**src/rtl/svfloat_unpacker.sv**
```systemverilog
// svfloat package: packed IEEE-754 single-precision container shared by the
// unpacker and anything that feeds it. Field names are what the unpacker
// reads, so other float types only need sign/exponent/mantissa members.
package svfloat;
  typedef struct packed {
    logic        sign;
    logic [7:0]  exponent;
    logic [22:0] mantissa;
  } float32;
endpackage

// Purpose: unpack a packed float into sign / unbiased exponent / explicit
//          mantissa with special-value flags; denormals are normalised.
// Latency: 1 cycle from acceptance; denormals add one cycle per leading zero.
// Backpressure: result held while out_valid && !out_ready; input stalled then.
//
// Ports:
//   clk, rst              clock and synchronous active-high reset
//   in_valid/in_ready     input handshake, in_data is the packed float
//   out_valid/out_ready   output handshake
//   is_inf/is_nan/is_zero special-value classification
//   d_sign, d_exp, d_man  value = (-1)^d_sign * d_man * 2^(d_exp - man_width)
module svfloat_unpacker #(
  parameter type float  = svfloat::float32,
  parameter int  ewidth = 10
) (
  input  logic                                 clk,
  input  logic                                 rst,
  input  logic                                 in_valid,
  output logic                                 in_ready,
  input  float                                 in_data,
  output logic                                 out_valid,
  input  logic                                 out_ready,
  output logic                                 is_inf,
  output logic                                 is_nan,
  output logic                                 is_zero,
  output logic                                 d_sign,
  output logic signed [ewidth-1:0]             d_exp,
  output logic        [$bits(in_data.mantissa):0] d_man
);

  localparam int man_width = $bits(in_data.mantissa);
  localparam int exp_width = $bits(in_data.exponent);
  localparam int exp_bias  = 2 ** (exp_width - 1) - 1;
  localparam int width     = man_width + 1;

  // ewidth is at least exp_width+2, so the zero-extended biased exponent is
  // always a non-negative signed value and E - bias cannot overflow.
  localparam logic signed [ewidth-1:0] bias_s    = ewidth'(exp_bias);
  localparam logic signed [ewidth-1:0] denorm_e  = ewidth'(1 - exp_bias);

  typedef enum logic [1:0] {
    IDLE = 2'd0,
    NORM = 2'd1,
    DONE = 2'd2
  } state_t;

  state_t                    state;
  state_t                    state_nxt;
  logic                      accept;
  logic                      inf_nxt;
  logic                      nan_nxt;
  logic                      zero_nxt;
  logic                      sign_nxt;
  logic signed [ewidth-1:0]  exp_nxt;
  logic        [width-1:0]   man_nxt;
  logic [exp_width-1:0]      in_e;
  logic [man_width-1:0]      in_m;

  assign in_e      = in_data.exponent;
  assign in_m      = in_data.mantissa;
  assign out_valid = (state == DONE);

  always_comb begin
    state_nxt = state;
    inf_nxt   = is_inf;
    nan_nxt   = is_nan;
    zero_nxt  = is_zero;
    sign_nxt  = d_sign;
    exp_nxt   = d_exp;
    man_nxt   = d_man;

    // A new input can be taken from IDLE, or from DONE when the current
    // result leaves on this same edge; reset masks it off.
    in_ready = !rst && ((state == IDLE) || ((state == DONE) && out_ready));
    accept   = in_valid && in_ready;

    case (state)
      NORM: begin
        man_nxt = {d_man[width-2:0], 1'b0};
        exp_nxt = d_exp - ewidth'(1);
        // Leave on the shift that brings the leading one into the hidden bit.
        if (d_man[width-2]) begin
          state_nxt = DONE;
        end
      end
      DONE: begin
        if (out_ready && !in_valid) begin
          state_nxt = IDLE;
        end
      end
      default: begin
      end
    endcase

    if (accept) begin
      inf_nxt   = 1'b0;
      nan_nxt   = 1'b0;
      zero_nxt  = 1'b0;
      sign_nxt  = in_data.sign;
      state_nxt = DONE;
      if (in_e == '0) begin
        if (in_m == '0) begin
          zero_nxt = 1'b1;
          exp_nxt  = '0;
          man_nxt  = '0;
        end else begin
          exp_nxt   = denorm_e;
          man_nxt   = {1'b0, in_m};
          state_nxt = NORM;
        end
      end else if (in_e == '1) begin
        exp_nxt = '0;
        if (in_m == '0) begin
          inf_nxt = 1'b1;
          man_nxt = '0;
        end else begin
          // Payload kept verbatim so quiet/signalling bit survives.
          nan_nxt = 1'b1;
          man_nxt = {1'b0, in_m};
        end
      end else begin
        exp_nxt = $signed(ewidth'(in_e)) - bias_s;
        man_nxt = {1'b1, in_m};
      end
    end
  end

  always_ff @(posedge clk) begin
    if (rst) begin
      state   <= IDLE;
      is_inf  <= 1'b0;
      is_nan  <= 1'b0;
      is_zero <= 1'b0;
      d_sign  <= 1'b0;
      d_exp   <= '0;
      d_man   <= '0;
    end else begin
      state   <= state_nxt;
      is_inf  <= inf_nxt;
      is_nan  <= nan_nxt;
      is_zero <= zero_nxt;
      d_sign  <= sign_nxt;
      d_exp   <= exp_nxt;
      d_man   <= man_nxt;
    end
  end

endmodule
```
**config.mk**
```make
export PLATFORM = asap7
export DESIGN_NAME = svfloat_unpacker
export DESIGN_NICKNAME = d
export VERILOG_FILES = /design/src/rtl/svfloat_unpacker.sv
export SDC_FILE = /design/constraint.sdc
export NUM_CORES = 1
export LEC_CHECK = 0
export BUFFER_PORTS_ARGS = -buffer_cell BUFx4_ASAP7_75t_R
export CORE_MARGIN = 3
export CORE_UTILIZATION = 53
export CORNER = TC
export DETAILED_ROUTE_END_ITERATION = 6
export PLACE_DENSITY = 0.89
export SETUP_SLACK_MARGIN = 10.0
export SKIP_CTS_REPAIR_TIMING = 1
export SLEW_MARGIN = 5
export SYNTH_ARGS = -nofsm -noshare
export SYNTH_HDL_FRONTEND = slang
export SYNTH_SLANG_ARGS = --single-unit
```
**constraint.sdc**
```tcl
# times in ps, capacitances in fF
create_clock -name clk -period 310 [get_ports clk]
set_input_delay 15.5 -clock clk [delete_from_list [all_inputs] [get_ports clk]]
set_output_delay 15.5 -clock clk [all_outputs]
set_load 2 [all_outputs]
```
# Yosys cells after proc, flatten, opt, wreduce, memory -nomap -nowiden
# Index checks and enable logic that the tools add are counted.
[op_classes]
reduce_logical = 13
n_mux = 23
n_addsub = 2
n_eq_ne = 5
[op_table]
columns = ["op", "n"]
rows = [
  ["$mux 24", 4],
  ["$mux 10", 5],
  ["$logic_not 23->1", 1],
  ["$mux 23", 1],
  ["$mux 2", 5],
  ["$sub 10x2->10 const B", 1],
  ["$sub 8x7->9 const B", 1],
  ["$eq 8x8->1 const B", 1],
  ["$logic_not 8->1", 1],
  ["$mux 1", 7],
  ["$logic_and 1x1->1", 4],
  ["$pmux 2 s2", 1],
  ["$ne 3x1->1 const B", 1],
  ["$ne 3x3->1 const B", 1],
  ["$reduce_and 3->1", 1],
  ["$reduce_bool 3->1", 1],
  ["$eq 2x1->1 const B", 1],
  ["$eq 2x2->1 const B", 1],
  ["$logic_not 1->1", 2],
  ["$logic_not 2->1", 1],
  ["$reduce_bool 2->1", 1],
  ["$logic_or 1x1->1", 1],
]
[totals]
inputBits = 36
regBits = 40
wordCells = 50
output_inout_bits = 40

# Longest topological paths before layout
# Gate-level depths: netlist of the first run.
[logic_depth]
depth_word = 7
mapped_depth = 9
ltp_nobuf = 6

# Least setup slack after synthesis of the first run
# No wires, ideal clock.
[synth_path]
path_kind = "register to register"
startpoint = "register state[0]"
endpoint = "register d_exp[8]"
path_stages_with_launch = 8
synth_period_minus_slack_ps = 278.4
setup_slack_ps = 31.6
required_ps = 288.5
arrival_ps = 256.9
n_path_buf = 1
setup_ps = 21.5
cell_sequence = "DFFHQNx1 > INVx1 > OR4x1 > BUFx6f > OR3x1 > AO21x2 > AO21x1 > AOI211x1"
[synth_between]
elab_chain_cells = 6
word_cells_on_any_way = 9
cone_classes = "eq/ne: 2; mux: 1; reduce/logical: 6"
[synth_rtl]
columns = ["item", "line_no", "rtl"]
rows = [
  ["start: declaration", "58", "state_t state;"],
  ["start signal: assignment", "149", "state <= state_nxt;"],
  ["$eq 2x2->1", "85", "in_ready = !rst && ((state == IDLE) || ((state == DONE) && out_ready));"],
  ["$logic_and 1x1->1", "85", ""],
  ["$logic_or 1x1->1", "85", ""],
  ["$logic_and 1x1->1", "85", ""],
  ["$logic_and 1x1->1", "86", "accept = in_valid && in_ready;"],
  ["$mux 10 or $reduce_bool 2->1 (tied branches)", "-", ""],
  ["end signal: assignment", "154", "d_exp <= exp_nxt;"],
  ["end: declaration", "38", "output logic signed [ewidth-1:0] d_exp,"],
]
# Parallel ways exist; a longest one is shown, timed or not.
# A chain may end at the register's enable or synchronous reset.

# Final worst setup path of the first run
[layout_path]
startpoint = "register state[0]"
endpoint = "output in_ready"
[layout_between]
elab_chain_cells = 4
word_cells_on_any_way = 5
cone_classes = "eq/ne: 1; reduce/logical: 4"
[layout_rtl]
columns = ["item", "line_no", "rtl"]
rows = [
  ["$eq 2x2->1", "85", ""],
  ["$logic_and 1x1->1", "85", ""],
  ["$logic_or 1x1->1 *", "85", ""],
  ["$logic_and 1x1->1 *", "85", ""],
  ["end: declaration", "30", "output logic in_ready,"],
]
# Every way passes the cells marked *; elsewhere a longest branch is shown, timed or not.

==> impl_metrics.ini, run 1 <==
[power]
powerDensity_mw_per_mm2 = 12100
power_leakage_nw = 41.8
peakVddDrop_uv = 3290

[worst_setup_path]
crit_path_end_kind = primary output
critical_path_class = flop to primary output
critical_path.max_fanout = 27
cp-start-kind = flop
worst_r2r_path_depth = 6
ff2ff_setup_slack_ps = 35
worst_ep_required_time_ps = 295
arrival_ps = 261
reg2reg_to = d_exp[9]
crit_start = state[0]
r2r_start = d_exp[0]
cp-endpoint = in_ready

[sta]
fin_setup_tns_ps = 0
worstMarginPinSlew_ps = 78.9
period_needed_ps = 276
hold_violations = 0
rsz0062_at_grt = no
period_share = 0.892
finalClockSkew_ps = 4.81
setup_viol = 0
slew-limit-headroom = 0.753
fmax_ghz = 3.62
slew_violations = 0
hold_slack_ps = 6.27

[synth]
syn_nets = 313
yosysWarnings = 1
ys_ff_latch = 40
synth.distinct_cells = 33
yosysSeqAreaShare = 0.352
netlist_instances = 277
synth_area_per_cell_sq_um = 0.120
syn_area_sq_um = 33.1

[route]
routed_via_density = 7.04
vias = 2892
remaining_drc_errors = 0
routed_wl_microns = 917
drt_iter0_markers = 95
drtAntennaViolNets = 0
first_pass_iters = 5
wl_per_cell_microns = 2.23

[floorplanning]
start_util = 0.560
coreArea_sq_um = 59.2
fp.dieH_microns = 13.9
rows = 28
io_pins = 76
die_area_sq_um = 193
die_w_microns = 13.9

[clock_tree]
clockRootBuffer = BUFx2
htreeDepth = 2
clk_latency_ps = 53
numCtsBuffers = 5
ctsLongestPathBuffers = 2
cts.sinks = 40
tritoncts = built
clkSlewWorstSetupHoldPaths_ps = 36

[global_routing]
grt_pass1_vias = 2610
grt_max_degree = 34
grt_overflow = 0
grt_use_total = 0.0555
grt_pass1_wl_mm = 1.38

[cells_and_area]
multiInputGateArea_sq_um = 17.7
nets = 390
final_common_cell = BUFx4
antennaDiodeCount = 0
num-fill-cells = 303
layout_common_cells = 75 x BUFx4, 46 x INVx1, 40 x DFFHQNx1
seq_area_sq_um = 11.7
drive_above_1_share = 0.434
areaGrowthSynthToFinish_pct = 28.3

[run]
maxCapViolCount = 0

[worst_hold_path]
hold_class = primary input to flop

[placement]
dpl.hpwl_microns = 712
place_congestion = 0.533
port_buffers = 75

[status]
status = complete, no violations
==> power by group <==
group	internal, mW	total (mW)	switching [mW]
clock network	0.0285	0.0767	0.0481
registers	0.187	0.201	0.0138
logic	0.123	0.237	0.114
==> cell families after synthesis <==
kind of cell | Yosys count | synth area share
compound gates | 86 | 0.274
xor+xnor | 8 | 0.0387
simple gates | 77 | 0.221
buf+inv | 66 | 0.115
flops | 40 | 0.352
==> state kept, by name, summed over array words and instances (netlist names) <==
register and count:
is_inf 1, is_nan 1, d_exp 10, is_zero 1, d_sign 1, state 2, d_man 24
==> how the worst min path moves through the flow <==
stage | cells after the start | startpoint | slack (ps) | endpoint
detailed placement | 2 | rst | 48 | d_man[0]
floorplan | 2 | in_data[0] | 25 | d_man[0]
global route | 4 | in_data[0] | 4 | d_man[0]
global placement | 2 | rst | 47 | d_man[0]
finish | 4 | in_data[0] | 6 | d_man[0]
CTS | 2 | rst | -17 | d_man[0]
==> stage by stage <==
step	util	setup WS (ps)	std cells	power, mW	cell area [sq um]
final	0.718	33.6	411	0.515	42.5
after global routing	0.718	23.5	411	0.533	42.5
after CTS	0.709	20.4	404	0.513	42.0
after detailed placement	0.699	41.5	396	0.442	41.4
after global placement	0.699	48.8	396	0.439	41.4
after floorplan	-	31.6	277	0.379	33.1
==> area by class of cell <==
type | instances | share of cell area
multi-input combinational | 171 | 0.415
sequential | 40 | 0.274
timing repair buffer | 89 | 0.208
inverter | 47 | 0.0490
tap | 56 | 0.0384
clock buffer | 8 | 0.0147
==> metal layers <==
layer | GRT usage | wire [microns] | up-vias
M1 | - | - | 1122
M5 | 0.0417 | 105 | 2
M6 | 0 | 0 | 0
M2 | 0.110 | 284 | 1454
M7 | 0 | 0 | -
M3 | 0.0974 | 400 | 250
M4 | 0.0258 | 126 | 64
==> critical path, stage by stage, from the launching register on <==
cell      delay (ps)
DFFHQNx1          59
BUFx3             27
OA211x2           41
BUFx3             38
BUFx4             40
==> synthesized netlist by cell type, drive strengths merged <==
master	count	area (sq um)
INV	47	2.08
DFFHQN	40	11.7
AO21	34	2.99
AND2	28	2.51
AO32	26	3.03
BUF	19	1.72
OA21	9	0.919
AND3	8	0.700
NAND2	8	0.700
OR4	8	0.846
AND4	7	0.729
NOR2	7	0.671
OR3	6	0.525
AOI21	5	0.583
OA211	5	0.583
XNOR2	4	0.642
XOR2	4	0.642
AO221	3	0.437
OAI21	3	0.350
OR5	2	0.233
AND5	1	0.117
AOI211	1	0.175
NOR3	1	0.160
OR2	1	0.117
Power figures use the tool's default switching activity.
==> run 2: changes to the inputs <==
Settings changed: ABC_AREA from default to 1, CORE_UTILIZATION 53 to 55, CTS_BUF_LIST from default to BUFx8_ASAP7_75t_R, PLACE_DENSITY 0.89 to 0.91.
==> impl_metrics.ini, run 2 <==
[worst_setup_path]
path_cells = OR2x2, NAND2x2, INVx1, BUFx4
critical_path.max_fanout = 22
cp-start-kind = flop
worst_ep_required_time_ps = 295
crit_buf_inv = 2
slowest_stage = DFFHQNx1
critical_path_class = flop to primary output
arrival_ps = 275
crit_path_end_kind = primary output
critPathTopFamily = buffers and inverters
max_stage_delay_ps = 67

[synth]
synth_top_area_share = 0.329
yosysWarnings = 1
synth_fa_ha_area_frac = 0
synth_comb_area_leader = compound AO/OA/AOI/OAI gates
ys_top_cells_by_count = 48 x NOR2x1, 45 x INVx1, 40 x DFFHQNx1
syn_area_sq_um = 35.4
synth_top_area_cell = DFFHQNx1
ys_ff_latch = 40
yosys.area_share.simple = 0.272
synth.distinct_cells = 27
netlist_instances = 301
synth_area_per_cell_sq_um = 0.118
ys.flop_type = DFFHQNx1
synth_compound_area_frac = 0.283
synthTopCellsByArea = DFFHQNx1 33%, NOR2x1 12%, AO32x1 7.2%
synthArstFlopShare = 0
synthXorXnorAreaFrac = 0.0136
yosysMostFrequentCell = NOR2x1
yosysSeqAreaShare = 0.329
syn_nets = 337

[sta]
slew-limit-headroom = 0.610
finalClockSkew_ps = 2.27
fmax_ghz = 3.45
period_needed_ps = 290
worstMarginPinSlew_ps = 125
fin_setup_tns_ps = 0
hold_violations = 0
slew_violations = 0
hold_slack_ps = 3.11
setup_viol = 0
period_share = 0.936
rsz0062_at_grt = no

[floorplanning]
die_w_microns = 14.0
io_pins = 76
coreArea_sq_um = 60.4
rows = 28
die_area_sq_um = 197
fp.dieH_microns = 14.0
start_util = 0.587

[route]
wl_per_cell_microns = 2.10
routed_wl_microns = 903
routed_via_density = 6.55
drtAntennaViolNets = 0
wl_m3_microns = 405
first_pass_iters = 4
remaining_drc_errors = 0
drt-m2-wl_microns = 274
vias = 2815
drt_iter0_markers = 48
route.m4.wl_microns = 180

[cells_and_area]
antennaDiodeCount = 0
layout_common_cells = 75 x BUFx4, 48 x NOR2x1, 45 x INVx1
seq_area_sq_um = 11.7
final_common_cell = BUFx4
nets = 410
postLayoutCellArea_sq_um = 44.9
multiInputGateArea_sq_um = 20.1
drive_above_1_share = 0.356
areaGrowthSynthToFinish_pct = 26.7
largest_reg_flops = 24
reg.largest.list = d_man (24), d_exp (10), state (2)
num-fill-cells = 318
top_register = d_man

[clock_tree]
ctsLongestPathBuffers = 2
clkSlewWorstSetupHoldPaths_ps = 17
htreeDepth = 2
tritoncts = built
cts.sinks = 40
clk_latency_ps = 48
numCtsBuffers = 5
clockRootBuffer = BUFx8

[placement]
dpl.hpwl_microns = 733
postPlaceCellArea_sq_um = 43.7
port_buffers = 75
place_congestion = 0.527

[status]
status = complete, no violations

[global_routing]
grt_max_degree = 29
grt_pass1_vias = 2784
grt_overflow = 0
grt_pass1_wl_mm = 1.38
grt_use_total = 0.0552

[power]
power_leakage_nw = 41.7
powerDensity_mw_per_mm2 = 8550
peakVddDrop_uv = 2550

[run]
maxCapViolCount = 0

[worst_hold_path]
hold_class = primary input to flop
[run 2: through the flow]
stage,setup slack (ps),total power [mW],util,cells
finish,20.0,0.384,0.743,430
global route,10.3,0.395,0.743,430
CTS,18.8,0.386,0.741,428
detailed placement,61.2,0.278,0.724,421
global placement,66.0,0.276,0.724,421
floorplan,72.5,0.243,-,301
[run 2: logic make-up (layout without fill, tap and decap cells)]
kind of cell / Yosys count / count (layout)
flops: 40 / 40
buf+inv: 65 / 138
simple gates: 103 / 103
compound gates: 90 / 90
xor+xnor: 3 / 3
[run 2: path summary, 6_finish.rpt]
path                                from        to  depth (start not counted)  slack, ps
worst min-delay path                 rst  d_exp[3]                          2          3
worst max register to register  state[1]  d_man[1]                          5         62
worst min register to register  d_exp[0]  d_exp[0]                          1         70
worst max-delay path            state[1]  in_ready                          4         20
[run 2: cell type report]
| cell class | instances | share of cell area |
|---|---|---|
| Multi-Input combinational cell | 196 | 0.449 |
| Sequential cell | 40 | 0.260 |
| Timing Repair Buffer | 82 | 0.183 |
| Inverter | 49 | 0.0490 |
| Tap cell | 56 | 0.0364 |
| Clock buffer | 5 | 0.0195 |
| Clock inverter | 2 | 0.00325 |
[run 2: worst register-to-register path: stages, from the launching register on]
cell      delay (ps)
DFFHQNx1          67
OR2x2             32
NAND2x2           13
INVx1             58
AO32x1            45
OA21x2            22
[run 2: report_power, final]
part	switching, mW	internal [mW]	leakage (nW)
combinational	0.0524	0.0493	31.5
clock	0.0538	0.0576	1.35
sequential	0.00678	0.164	8.92
[run 2: layer usage]
layer  part of all wire  global-route usage  vias to the layer above
M7                    0                   0                        -
M6                    0                   0                        0
M5                0.047              0.0188                        0
M4                 0.20              0.0549                       42
M3                 0.45               0.104                      192
M2                 0.30              0.0944                     1439
M1                    -                   -                     1142
